### config.mk
export PLATFORM = ihp-sg13g2
export DESIGN_NAME = memory_controller
export DESIGN_NICKNAME = d
export VERILOG_FILES = /design/src/rtl/memory_controller.sv
export SDC_FILE = /design/constraint.sdc
export NUM_CORES = 1
export LEC_CHECK = 0
export ABC_AREA = 1
export BUFFER_PORTS_ARGS = -buffer_cell sg13g2_buf_2
export CORE_ASPECT_RATIO = 0.8
export CORE_UTILIZATION = 51
export DETAILED_ROUTE_END_ITERATION = 10
export GPL_TIMING_DRIVEN = 0
export PLACE_DENSITY_LB_ADDON = 0.08
export SLEW_MARGIN = 10
export SYNTH_ARGS = -nofsm -noshare
export SYNTH_HDL_FRONTEND = slang
export SYNTH_SLANG_ARGS = --single-unit
### constraint.sdc
create_clock -name clk -period 1.94 [get_ports clk]
set_clock_uncertainty 0.05 [all_clocks]
set_input_delay 0.194 -clock clk [delete_from_list [all_inputs] [get_ports clk]]
set_output_delay 0.194 -clock clk [all_outputs]
set_load 0.01 [all_outputs]
### src/rtl/memory_controller.sv
// Byte-serial controller for the shared RAM/IO bus: LSB loads/stores and IF fetches.
// LSB requests win over fetches; IO-space writes stall while the IO buffer is full.
module memory_controller #(
  parameter logic [1:0] IO_HI       = 2'b11,
  parameter bit         IF_FLUSH_EN = 1'b1
) (
  input  logic        clk,
  input  logic        rst,
  input  logic        rdy,
  input  logic        lsb_flag,
  input  logic        lsb_r_nw,
  input  logic        load_sign,
  input  logic [1:0]  data_size_to_mc,
  input  logic [31:0] data_addr,
  input  logic [31:0] data_write,
  output logic [31:0] data_read,
  output logic        lsb_enable,
  output logic        data_rdy,
  input  logic        if_flag,
  input  logic [31:0] if_addr,
  input  logic        if_flush,
  output logic [31:0] inst,
  output logic        inst_rdy,
  input  logic [7:0]  mem_din,
  output logic [7:0]  mem_dout,
  output logic [31:0] mem_a,
  output logic        mem_wr,
  input  logic        io_buffer_full
);

  localparam int unsigned AW = 32;
  localparam int unsigned DW = 32;
  localparam int unsigned BW = 8;
  localparam int unsigned KW = 3;

  typedef enum logic [1:0] {S_IDLE, S_LREAD, S_LWRITE, S_IREAD} state_t;

  state_t          r_state, w_state_nxt;
  logic [AW-1:0]   r_addr, w_addr_nxt;
  logic [DW-1:0]   r_wdata, w_wdata_nxt;
  logic [KW-1:0]   r_len, w_len_nxt;
  logic [KW-1:0]   r_k, w_k_nxt;
  logic            r_sign, w_sign_nxt;
  logic [DW-1:0]   r_buf, w_buf_nxt;
  logic [DW-1:0]   r_data_read, w_data_read_nxt;
  logic            r_data_rdy, w_data_rdy_nxt;
  logic [DW-1:0]   r_inst, w_inst_nxt;
  logic            r_inst_rdy, w_inst_rdy_nxt;
  logic [BW-1:0]   r_mem_dout, w_mem_dout_nxt;
  logic [AW-1:0]   r_mem_a, w_mem_a_nxt;
  logic            r_mem_wr, w_mem_wr_nxt;

  logic [KW-1:0]   w_req_len;
  logic [DW-1:0]   w_cap;
  logic [DW-1:0]   w_ext;
  logic [BW-1:0]   w_wbyte;
  logic            w_flush;
  logic            w_io_stall;
  logic            w_io_stall_acc;

  assign w_flush        = IF_FLUSH_EN && if_flush;
  assign w_io_stall     = (r_addr[17:16] == IO_HI) && io_buffer_full;
  assign w_io_stall_acc = (data_addr[17:16] == IO_HI) && io_buffer_full;

  // Request size code to byte count; code 2 behaves as a word.
  always_comb begin
    w_req_len = KW'(4);
    case (data_size_to_mc)
      2'd0:    w_req_len = KW'(1);
      2'd1:    w_req_len = KW'(2);
      default: w_req_len = KW'(4);
    endcase
  end

  // Read buffer with the byte arriving this cycle merged in at position k-1.
  always_comb begin
    w_cap = r_buf;
    case (r_k)
      KW'(1):  w_cap[7:0]   = mem_din;
      KW'(2):  w_cap[15:8]  = mem_din;
      KW'(3):  w_cap[23:16] = mem_din;
      default: w_cap[31:24] = mem_din;
    endcase
  end

  always_comb begin
    w_ext = w_cap;
    case (r_len)
      KW'(1):  w_ext = {{24{r_sign & w_cap[7]}}, w_cap[7:0]};
      KW'(2):  w_ext = {{16{r_sign & w_cap[15]}}, w_cap[15:0]};
      default: w_ext = w_cap;
    endcase
  end

  always_comb begin
    w_wbyte = r_wdata[7:0];
    case (r_k[1:0])
      2'd0:    w_wbyte = r_wdata[7:0];
      2'd1:    w_wbyte = r_wdata[15:8];
      2'd2:    w_wbyte = r_wdata[23:16];
      default: w_wbyte = r_wdata[31:24];
    endcase
  end

  // Next-state and next-output logic.
  always_comb begin
    w_state_nxt     = r_state;
    w_addr_nxt      = r_addr;
    w_wdata_nxt     = r_wdata;
    w_len_nxt       = r_len;
    w_k_nxt         = r_k;
    w_sign_nxt      = r_sign;
    w_buf_nxt       = r_buf;
    w_data_read_nxt = r_data_read;
    w_data_rdy_nxt  = 1'b0;
    w_inst_nxt      = r_inst;
    w_inst_rdy_nxt  = 1'b0;
    w_mem_dout_nxt  = r_mem_dout;
    w_mem_a_nxt     = r_mem_a;
    w_mem_wr_nxt    = 1'b0;
    case (r_state)
      S_IDLE: begin
        if (lsb_flag) begin
          w_addr_nxt  = data_addr;
          w_wdata_nxt = data_write;
          w_len_nxt   = w_req_len;
          w_sign_nxt  = load_sign;
          if (lsb_r_nw) begin
            w_state_nxt = S_LREAD;
            w_mem_a_nxt = data_addr;
            w_k_nxt     = KW'(1);
          end else begin
            w_state_nxt = S_LWRITE;
            if (w_io_stall_acc) begin
              w_k_nxt = KW'(0);
            end else begin
              w_mem_a_nxt    = data_addr;
              w_mem_dout_nxt = data_write[7:0];
              w_mem_wr_nxt   = 1'b1;
              w_k_nxt        = KW'(1);
            end
          end
        end else if (if_flag && !w_flush) begin
          w_state_nxt = S_IREAD;
          w_addr_nxt  = if_addr;
          w_len_nxt   = KW'(4);
          w_sign_nxt  = 1'b0;
          w_mem_a_nxt = if_addr;
          w_k_nxt     = KW'(1);
        end
      end
      S_LREAD, S_IREAD: begin
        if (r_state == S_IREAD && w_flush) begin
          w_state_nxt = S_IDLE;
        end else begin
          w_buf_nxt = w_cap;
          if (r_k == r_len) begin
            w_state_nxt = S_IDLE;
            if (r_state == S_LREAD) begin
              w_data_read_nxt = w_ext;
              w_data_rdy_nxt  = 1'b1;
            end else begin
              w_inst_nxt     = w_cap;
              w_inst_rdy_nxt = 1'b1;
            end
          end else begin
            w_mem_a_nxt = r_addr + AW'(r_k);
            w_k_nxt     = r_k + KW'(1);
          end
        end
      end
      S_LWRITE: begin
        if (r_k == r_len) begin
          w_state_nxt    = S_IDLE;
          w_data_rdy_nxt = 1'b1;
        end else if (!w_io_stall) begin
          w_mem_a_nxt    = r_addr + AW'(r_k);
          w_mem_dout_nxt = w_wbyte;
          w_mem_wr_nxt   = 1'b1;
          w_k_nxt        = r_k + KW'(1);
        end
      end
      default: w_state_nxt = S_IDLE;
    endcase
  end

  // State and output registers; rdy low freezes everything.
  always_ff @(posedge clk) begin
    if (rst) begin
      r_state     <= S_IDLE;
      r_addr      <= '0;
      r_wdata     <= '0;
      r_len       <= '0;
      r_k         <= '0;
      r_sign      <= 1'b0;
      r_buf       <= '0;
      r_data_read <= '0;
      r_data_rdy  <= 1'b0;
      r_inst      <= '0;
      r_inst_rdy  <= 1'b0;
      r_mem_dout  <= '0;
      r_mem_a     <= '0;
      r_mem_wr    <= 1'b0;
    end else if (rdy) begin
      r_state     <= w_state_nxt;
      r_addr      <= w_addr_nxt;
      r_wdata     <= w_wdata_nxt;
      r_len       <= w_len_nxt;
      r_k         <= w_k_nxt;
      r_sign      <= w_sign_nxt;
      r_buf       <= w_buf_nxt;
      r_data_read <= w_data_read_nxt;
      r_data_rdy  <= w_data_rdy_nxt;
      r_inst      <= w_inst_nxt;
      r_inst_rdy  <= w_inst_rdy_nxt;
      r_mem_dout  <= w_mem_dout_nxt;
      r_mem_a     <= w_mem_a_nxt;
      r_mem_wr    <= w_mem_wr_nxt;
    end
  end

  assign lsb_enable = (r_state == S_IDLE);
  assign data_read  = r_data_read;
  assign data_rdy   = r_data_rdy;
  assign inst       = r_inst;
  assign inst_rdy   = r_inst_rdy;
  assign mem_dout   = r_mem_dout;
  assign mem_a      = r_mem_a;
  assign mem_wr     = r_mem_wr;

endmodule

==> impl_metrics.env, run 1 <==
export IMPL_status="finished, violations left"
export IMPL_violations="negative setup slack"
export IMPL_dp_slack_ns=-0.608
export IMPL_syn_inst=1354
export IMPL_syn_area_mm2=0.0200
export IMPL_nets=2079
export IMPL_clk_pin_slew_ns=0.03
export IMPL_num_io_pins=223
export IMPL_dp_hpwl_um=43000
export IMPL_fp_row_count=46
export IMPL_synthTopCellsByArea="dfrbpq_1 52%, a21oi_1 12%, o21ai_1 11%"
export IMPL_avgRoutedWirePerCell_um=27.1
export IMPL_cts_path_max_buffers=3
export IMPL_power_share_switching=0.200
export IMPL_cts_inserted_buffers=32
export IMPL_combPwrFrac=0.122
export IMPL_antenna_found_initial=0
export IMPL_cp_end_kind="flip-flop"
export IMPL_path_class="reg2reg"
export IMPL_cellLeakagePower_nw=914
export IMPL_portBuffers=220
export IMPL_synthFlopType="dfrbpq_1"
export IMPL_drtIter0Drc=671
export IMPL_hp_class="in2reg"
export IMPL_netlist_area_leader_share=0.518
export IMPL_synth_avg_cell_area_um2=14.8
export IMPL_dieArea_mm2=0.0545
export IMPL_ys_types=31
export IMPL_worstSkewPairLatency_ns=0.31
export IMPL_worstMarginPinSlew_ns=0.393
export IMPL_period_share=1.04
export IMPL_p_sw_mw=2.28
export IMPL_clock_sinks=212
export IMPL_fmax_mhz=494
export IMPL_cts_tree="done"
export IMPL_wl_metal4_um=2390
export IMPL_layout_drive_gt1_share=0.169
export IMPL_grtUsageTotal=0.126
export IMPL_wl_metal2_um=25100
export IMPL_synth_seq_cells=212
export IMPL_synth_most_common_cell="a21oi_1"
export IMPL_max_slew_margin=0.843
export IMPL_grt_pass1_wl_um=79300
export IMPL_post_dp_cell_area_mm2=0.0242
export IMPL_fin_crit_ns=2.02
export IMPL_viasPerCell=5.64
export IMPL_hold_ws_ns=0.0471
export IMPL_setup_tns_final_ns=-0.778
export IMPL_n_antenna_cell=0
export IMPL_die_h_um=212
export IMPL_cts_root_buf="buf_8"
export IMPL_p_per_area_mw_per_mm2=436
export IMPL_num_vias=11100
export IMPL_cp_start_kind="flip-flop"
export IMPL_ant_nets=0
export IMPL_pwr_share_clk=0.311
export IMPL_final_area_mm2=0.0262
export IMPL_hold_violations=0
export IMPL_fillers=1954
export IMPL_area_growth_pct=30.6
export IMPL_yosysWarnings=1
export IMPL_grt_max_degree=9
export IMPL_grt_pass1_vias=11200
export IMPL_synth_seq_area_share=0.518
export IMPL_power_frac_seq=0.567
export IMPL_wl_metal3_um=25800
export IMPL_drv_fanout=0
export IMPL_grt_overflow_total=0
export IMPL_crit_arrival_ns=2.15
export IMPL_final_setup_worst_slack_ns=-0.0847
export IMPL_synth_largest_area_cell="dfrbpq_1"
export IMPL_setup_viol=16
export IMPL_drc=0
export IMPL_core_mm2=0.0385
export IMPL_required_ns=2.07
export IMPL_die_w_um=257
export IMPL_wirelength_um=53300
export IMPL_rsz0062_at_grt="true"
export IMPL_drt_pass1_iter_count=4
export IMPL_p_int_mw=9.13
export IMPL_initial_core_util=0.521
export IMPL_synthTopCellsByCount="259 x a21oi_1, 239 x o21ai_1, 212 x dfrbpq_1, 200 x inv_1, 120 x nand2_1"
export IMPL_cts_max_level=2
export IMPL_maxCapViolCount=0
export IMPL_gp_routability_congestion=0.532
export IMPL_path_max_fanout=7
export IMPL_ir_drop_v=0.00963
export IMPL_maxSlewViolCount=0
export IMPL_taps=0
[stage by stage]
| step | util | instances | total power, mW |
|---|---|---|---|
| finish | 0.680 | 1964 | 11.4 |
| global placement | 0.612 | 1785 | 7.76 |
| global route | 0.680 | 1964 | 11.7 |
| floorplan | - | 1565 | 7.26 |
| detailed placement | 0.629 | 1873 | 7.86 |
| CTS | 0.675 | 1949 | 11.4 |
[power by group through the flow]
stage / Sequential (mW) / Clock, mW / Combinational, mW
final: 6.47 / 3.55 / 1.39
after global routing: 6.49 / 3.72 / 1.54
after CTS: 6.46 / 3.57 / 1.35
after detailed placement: 6.51 / 0 / 1.35
after global placement: 6.50 / 0 / 1.26
after floorplan: 6.52 / 0 / 0.746
[worst max-delay path, stage by stage (launching register included)]
cell	delay (ns)
dfrbpq_2	0.23
nand2_2	0.07
o21ai_1	0.13
buf_1	0.11
nand2_2	0.07
nand2_2	0.05
nand4_1	0.15
nor3_2	0.13
nand4_1	0.13
buf_4	0.12
nor3_2	0.09
buf_8	0.10
buf_16	0.07
nand2_2	0.07
nor2b_2	0.08
xnor2_1	0.07
o21ai_1	0.13
a21oi_2	0.08
[layout make-up]
class | count | area, µm² | area share
inverter | 201 | 1100 | 0.0422
clock inverter | 1 | 10.9 | 0.000416
multi-input combinational | 842 | 7700 | 0.294
sequential | 212 | 10400 | 0.397
tie | 212 | 1540 | 0.0588
clock buffer | 33 | 1390 | 0.0530
buffer | 94 | 836 | 0.0320
timing repair buffer | 369 | 3200 | 0.122
[state kept, by name, indices dropped and copies added (netlist names)]
register	flops
r_len	3
r_buf	32
mem_a	32
r_state	2
inst_rdy	1
r_wdata	32
mem_dout	8
mem_wr	1
data_rdy	1
r_addr	32
data_read	32
r_k	3
inst	32
r_sign	1
[cell usage in the layout, fill, tap and decap left out]
master / Yosys / final
dlygate4sd3_1: 0 / 1
inv_2: 1 / 3
inv_1: 200 / 197
a21oi_2: 5 / 8
nor2b_2: 1 / 1
and3_2: 0 / 1
xnor2_1: 14 / 14
nor2_2: 3 / 6
o21ai_1: 239 / 239
nor4_2: 2 / 2
nor4_1: 3 / 3
nor2b_1: 2 / 2
nand2_2: 7 / 14
tiehi: 1 / 212
buf_16: 1 / 29
a21oi_1: 259 / 256
buf_2: 5 / 236
a221oi_1: 3 / 3
nand2b_1: 41 / 41
nor3_1: 13 / 12
dfrbpq_2: 0 / 2
nand4_1: 9 / 9
dfrbpq_1: 212 / 210
buf_4: 3 / 8
a22oi_1: 20 / 20
nand3_1: 19 / 19
nand2_1: 120 / 113
nor2_1: 67 / 64
inv_4: 0 / 2
a21o_1: 2 / 2
mux2_1: 8 / 8
buf_8: 8 / 14
buf_1: 81 / 208
nor3_2: 4 / 5
[path summary, 6_finish.rpt]
| path | startpoint | to | slack, ns | cells after the start |
|---|---|---|---|---|
| setup / recovery | r_k[0]$_SDFFE_PP0P_ | mem_a[27]$_SDFFE_PP0P_ | -0.08 | 17 |
| setup reg to reg | r_k[0]$_SDFFE_PP0P_ | mem_a[27]$_SDFFE_PP0P_ | -0.08 | 17 |
| hold reg to reg | inst[29]$_SDFFE_PP0P_ | inst[29]$_SDFFE_PP0P_ | 0.24 | 2 |
| hold / removal | load_sign | r_sign$_SDFFE_PP0P_ | 0.05 | 3 |
[timing repair]
action,4_1_cts,5_1_grt
setup buffers,48,24
setup endpoints to repair,48,65
hold buffers,0,1
cloned,0,0
resized for setup,19,27
pin swaps,19,21
endpoints found under the hold margin,0,1
[per-layer routing]
layer / track usage / up-vias / part of all wire
Metal2: 0.286 / 5005 / 0.47
Metal5: 0 / - / 0.0011
Metal4: 0.00143 / 10 / 0.045
Metal3: 0.221 / 402 / 0.48
Metal1: - / 5656 / -
[kinds of logic (layout without fill, tap and decap cells)]
logic type / after synthesis / after routing / synth area share
xor gates and xnor gates: 14 / 14 / 0.0101
muxes: 8 / 8 / 0.00724
other: 1 / 212 / 0.000362
DFF: 212 / 212 / 0.518
buffers and inverters: 299 / 698 / 0.100
AOI/OAI and AO/OA: 528 / 528 / 0.243
and+or+nand+nor: 292 / 292 / 0.120
Note: power is estimated with default switching activity, not from simulation.
==> run 2: changes to the inputs <==
- CORE_UTILIZATION: 51 -> 61
- clock period: 1.94 -> 2.55 ns (I/O delays scaled with it)
==> run 2 against run 1 <==
Against the previous run:
- the run now ends clean
- non-clock buffer count fell by 56
- clock power fell by 24%
- fmax fell by 15%
- combinational power fell by 24%
- sequential power fell by 24%
- register-to-register slack improved by 0.26 ns
- setup slack improved by 0.26 ns
- utilization rose by 12 points
- global-route usage rose by 2.1 points
- first-iteration DRC count rose by 28%
- critical endpoint unchanged
- largest power group unchanged
==> impl_metrics.env, run 2 (synthesized netlist as in run 1, its figures left out) <==
export IMPL_antenna_found_initial=0
export IMPL_drtIter0Drc=856
export IMPL_grt_pass1_vias=11100
export IMPL_cts_path_max_buffers=3
export IMPL_initial_core_util=0.625
export IMPL_wirelength_um=53400
export IMPL_required_ns=2.68
export IMPL_rsz0062_at_grt="false"
export IMPL_clock_sinks=212
export IMPL_postCtsHoldBufs=0
export IMPL_gp_routability_congestion=0.579
export IMPL_setup_viol=0
export IMPL_fp_row_count=42
export IMPL_crit_arrival_ns=2.50
export IMPL_drt_pass1_iter_count=5
export IMPL_avgRoutedWirePerCell_um=28.0
export IMPL_dp_slack_ns=0.0284
export IMPL_max_slew_margin=0.827
export IMPL_portBuffers=220
export IMPL_fmax_mhz=421
export IMPL_ant_nets=0
export IMPL_fillers=1364
export IMPL_hp_class="in2reg"
export IMPL_path_cells="buf_16, nand2_2, o21ai_1, nand2_2, nand2_2, nand4_1, nor3_2, nand4_1, buf_4, nor3_2, buf_8, buf_1, nand2_2, nor2b_2, xnor2_1, o21ai_1, a21oi_2"
export IMPL_cp_end_kind="flip-flop"
export IMPL_dieArea_mm2=0.0468
export IMPL_status="completed"
export IMPL_setup_tns_final_ns=0
export IMPL_grtUsageTotal=0.146
export IMPL_cts_root_buf="buf_8"
export IMPL_p_per_area_mw_per_mm2=340
export IMPL_crit_path_max_incr_delay_ns=0.21
export IMPL_maxCapViolCount=0
export IMPL_taps=0
export IMPL_path_max_fanout=8
export IMPL_path_class="reg2reg"
export IMPL_die_w_um=238
export IMPL_area_growth_pct=27.8
export IMPL_ir_drop_v=0.00975
export IMPL_worstMarginPinSlew_ns=0.433
export IMPL_num_vias=11200
export IMPL_dp_hpwl_um=43000
export IMPL_cts_tree="done"
export IMPL_fin_crit_ns=2.38
export IMPL_n_antenna_cell=0
export IMPL_cts_max_level=2
export IMPL_viasPerCell=5.88
export IMPL_clk_pin_slew_ns=0.03
export IMPL_nets=2023
export IMPL_hold_violations=0
export IMPL_grt_overflow_total=0
export IMPL_cts_inserted_buffers=32
export IMPL_drv_fanout=0
export IMPL_die_h_um=197
export IMPL_layout_drive_gt1_share=0.155
export IMPL_cp_common_cell="nand2_2"
export IMPL_mostFrequentLayoutCells="259 x a21oi_1, 239 x o21ai_1, 225 x buf_2, 212 x dfrbpq_1, 212 x tiehi"
export IMPL_worstSkewPairLatency_ns=0.31
export IMPL_cellLeakagePower_nw=563
export IMPL_num_io_pins=223
export IMPL_drc=0
export IMPL_cp_start_kind="flip-flop"
export IMPL_layout_commonest_cell="a21oi_1"
export IMPL_grt_max_degree=9
export IMPL_grt_pass1_wl_um=79900
export IMPL_cp_slowest_cell="dfrbpq_1"
export IMPL_period_share=0.932
export IMPL_maxSlewViolCount=0
export IMPL_core_mm2=0.0321
export IMPL_final_setup_worst_slack_ns=0.174
export IMPL_finalPower_mw=8.70
run 2: per-layer routing:
metal,wire length [µm],GRT usage
Metal4,3450,0.00984
Metal2,25200,0.346
Metal5,238,0.000510
Metal3,24400,0.242
run 2: stage by stage:
step | hold slack (ns) | cell area [µm²] | std cells | util
final | 0.0829 | 25600 | 1908 | 0.798
after global routing | 0.0672 | 25600 | 1908 | 0.798
after CTS | 0.0761 | 25600 | 1908 | 0.798
after detailed placement | 0.229 | 24200 | 1873 | 0.754
after global placement | 0.225 | 23600 | 1785 | 0.734
after floorplan | 0.216 | 21600 | 1565 | -
run 2: final timing paths:
| check | startpoint | endpoint | slack (ns) | cells past startpoint |
|---|---|---|---|---|
| worst min-delay path | rst | mem_a[24]$_SDFFE_PP0P_ | 0.08 | 3 |
| worst max register to register | r_k[0]$_SDFFE_PP0P_ | mem_a[27]$_SDFFE_PP0P_ | 0.17 | 17 |
| worst min register to register | r_buf[6]$_SDFFE_PP0P_ | r_buf[6]$_SDFFE_PP0P_ | 0.23 | 2 |
| worst max-delay path | r_k[0]$_SDFFE_PP0P_ | mem_a[27]$_SDFFE_PP0P_ | 0.17 | 17 |
run 2: repair_timing:
action | 4_1_cts | 5_1_grt
pin swaps | 1 | 0
resized for setup | 0 | 1
setup endpoints to repair | 5 | 8
setup buffers | 1 | 0
run 2: area by class of cell:
cell class	count	area, µm²	share of cell area
timing repair buffer	309	2640	0.103
clock inverter	1	10.9	0.000425
tie	212	1540	0.0601
buffer	98	911	0.0356
sequential	212	10400	0.405
clock buffer	33	1390	0.0542
inverter	201	1100	0.0428
multi-input combinational	842	7640	0.298
run 2: power breakdown:
part           total, mW  internal (mW)  switching [mW]
clock network       2.71           1.73           0.978
logic               1.06          0.372           0.692
registers           4.92           4.83          0.0890
run 2: critical path: cells and delay by family (launching register included):
kind	cells	cell delay [ns]
AO/OA/AOI/OAI	3	0.44
XOR/XNOR	1	0.09
buffers and inverters	4	0.49
flip-flops	1	0.21
AND/OR/NAND/NOR	9	0.97
==> run 3: changes to the inputs <==
==> constraint.sdc (replaced) <==
create_clock -name clk -period 2.55 [get_ports clk]
set_clock_uncertainty 0.05 [all_clocks]
set_input_delay 0 -clock clk [delete_from_list [all_inputs] [get_ports clk]]
set_output_delay 0 -clock clk [all_outputs]
set_load 0.01 [all_outputs]
==> run 3 against run 2 <==
Against the previous run:
- utilization rose by 3.0 points
- register-to-register slack barely moved
- critical path depth did not move
- clock power barely moved
- via count rose by 5.9%
- highest routed layer unchanged
- combinational power rose by 8%
- sequential share of layout area fell by 1.5 points
- critical path type unchanged
- largest power group unchanged
- fmax fell by 0.27%
- global-route usage rose by 1.1 points
==> impl_metrics.env, run 3 (synthesized netlist as in run 1, its figures left out) <==
export IMPL_crit_arrival_ns=2.51
export IMPL_dieArea_mm2=0.0468
export IMPL_setup_tns_final_ns=0
export IMPL_portBuffers=220
export IMPL_hold_ws_ns=0.0201
export IMPL_grt_pass1_wl_um=85800
export IMPL_drtIter0Drc=1013
export IMPL_required_ns=2.68
export IMPL_gp_routability_congestion=0.579
export IMPL_grt_overflow_total=0
export IMPL_grt_pass1_vias=11600
export IMPL_cts_path_max_buffers=3
export IMPL_die_w_um=238
export IMPL_p_sw_mw=1.81
export IMPL_avgRoutedWirePerCell_um=29.2
export IMPL_hold_violations=0
export IMPL_finalPower_mw=8.80
export IMPL_power_share_switching=0.206
export IMPL_fillers=1250
export IMPL_num_io_pins=223
export IMPL_worstMarginPinSlew_ns=0.429
export IMPL_status="completed"
export IMPL_multi_input_area_mm2=0.00764
export IMPL_fmax_mhz=420
export IMPL_drc=0
export IMPL_area_growth_pct=32.6
export IMPL_ir_drop_v=0.00973
export IMPL_max_slew_margin=0.829
export IMPL_fp_row_count=42
export IMPL_taps=0
export IMPL_layout_commonest_cell="a21oi_1"
export IMPL_core_mm2=0.0321
export IMPL_cts_inserted_buffers=32
export IMPL_die_h_um=197
export IMPL_path_max_fanout=8
export IMPL_rsz0062_at_grt="false"
export IMPL_critPathBufInv=4
export IMPL_num_vias=11900
export IMPL_cp_slowest_cell="dfrbpq_1"
export IMPL_n_antenna_cell=0
export IMPL_cts_max_level=2
export IMPL_crit_path_max_incr_delay_ns=0.21
export IMPL_grtUsageTotal=0.157
export IMPL_p_int_mw=6.99
export IMPL_combPwrFrac=0.130
export IMPL_mostFrequentLayoutCells="259 x a21oi_1, 239 x o21ai_1, 225 x buf_2, 212 x dfrbpq_1, 212 x tiehi"
export IMPL_clk_pin_slew_ns=0.03
export IMPL_grt_max_degree=9
export IMPL_cp_common_cell="nand2_2"
export IMPL_path_class="reg2reg"
export IMPL_critPathTopFamily="simple AND/OR/NAND/NOR gates"
export IMPL_cts_tree="done"
export IMPL_drv_fanout=0
export IMPL_viasPerCell=6.04
export IMPL_clock_sinks=212
export IMPL_ant_nets=0
export IMPL_antenna_found_initial=0
export IMPL_layout_drive_gt1_share=0.150
export IMPL_setup_viol=0
export IMPL_final_cell_count_no_fill=1967
export IMPL_dp_hpwl_um=43000
export IMPL_power_frac_seq=0.560
export IMPL_fin_crit_ns=2.38
export IMPL_p_per_area_mw_per_mm2=331
export IMPL_maxCapViolCount=0
export IMPL_worstSkewPairLatency_ns=0.31
export IMPL_cp_start_kind="flip-flop"
export IMPL_pwr_share_clk=0.310
export IMPL_hp_class="in2reg"
export IMPL_wirelength_um=57400
export IMPL_nets=2082
export IMPL_cellLeakagePower_nw=534
export IMPL_initial_core_util=0.625
export IMPL_cts_root_buf="buf_8"
export IMPL_drt_pass1_iter_count=5
export IMPL_period_share=0.934
export IMPL_final_util=0.828
export IMPL_place_inst=1873
export IMPL_maxSlewViolCount=0
export IMPL_seq_area_mm2=0.0104
export IMPL_path_cells="buf_16, nand2_2, o21ai_1, nand2_2, nand2_2, nand4_1, nor3_2, nand4_1, buf_4, nor3_2, buf_8, buf_1, nand2_2, nor2b_2, xnor2_1, o21ai_1, a21oi_2"
export IMPL_cp_end_kind="flip-flop"
## run 3: cell types whose count changed in the layout (fill, tap and decap cells not counted)
cell | previous run | this run
dlygate4sd3_1 | 0 | 59
## run 3: power by group through the flow
stage,sequential [mW],clock [mW],combinational (mW)
2_1_floorplan,4.96,0,0.568
3_3_place_gp,4.94,0,0.940
3_5_place_dp,4.95,0,1.02
4_1_cts,4.92,2.70,1.09
5_1_grt,4.94,2.83,1.24
6_report,4.92,2.73,1.14
## run 3: final cells by class
type / instances / share of cell area
clock inverter: 1 / 0.000410
inverter: 201 / 0.0412
multi-input combinational: 842 / 0.287
buffer: 98 / 0.0343
tie: 212 / 0.0579
timing repair buffer: 368 / 0.136
sequential: 212 / 0.391
clock buffer: 33 / 0.0522
## run 3: repair_timing
action                                  CTS  global route
hold buffers                             59             0
pin swaps                                 1             0
gates resized for setup                   0             1
setup buffers                             1             0
cloned                                    0             0
endpoints found under the hold margin    65             0
endpoints found under the setup margin    5             8
## run 3: per-layer routing
metal / part of all wire / global-route usage / vias up / wire length [µm]
Metal3: 0.44 / 0.250 / 669 / 25500
Metal1: - / - / 5675 / -
Metal2: 0.48 / 0.384 / 5524 / 27300
Metal4: 0.076 / 0.0111 / 13 / 4370
Metal5: 0.0027 / 0.000510 / - / 155
## run 3: worst paths after layout
path / cells after the start / to / from / slack, ns
worst max-delay path: 17 / mem_a[27]$_SDFFE_PP0P_ / r_k[0]$_SDFFE_PP0P_ / 0.17
worst min register to register: 2 / r_buf[6]$_SDFFE_PP0P_ / r_buf[6]$_SDFFE_PP0P_ / 0.23
worst min-delay path: 6 / r_addr[27]$_SDFFE_PP0P_ / data_addr[27] / 0.02
worst max register to register: 17 / mem_a[27]$_SDFFE_PP0P_ / r_k[0]$_SDFFE_PP0P_ / 0.17
## run 3: stage by stage
| stage | area [µm²] | worst slack, ns |
|---|---|---|
| CTS | 26600 | 0.167 |
| floorplan | 21600 | 0.720 |
| global placement | 23600 | 0.444 |
| finish | 26600 | 0.168 |
| global route | 26600 | 0.00696 |
| detailed placement | 24200 | 0.0284 |
## run 3: tightest hold or removal path, cell delays in order
cell	delay, ns
buf_2	0.06
nand2b_1	0.08
nand2b_1	0.05
inv_1	0.03
o21ai_1	0.08
a21oi_1	0.04
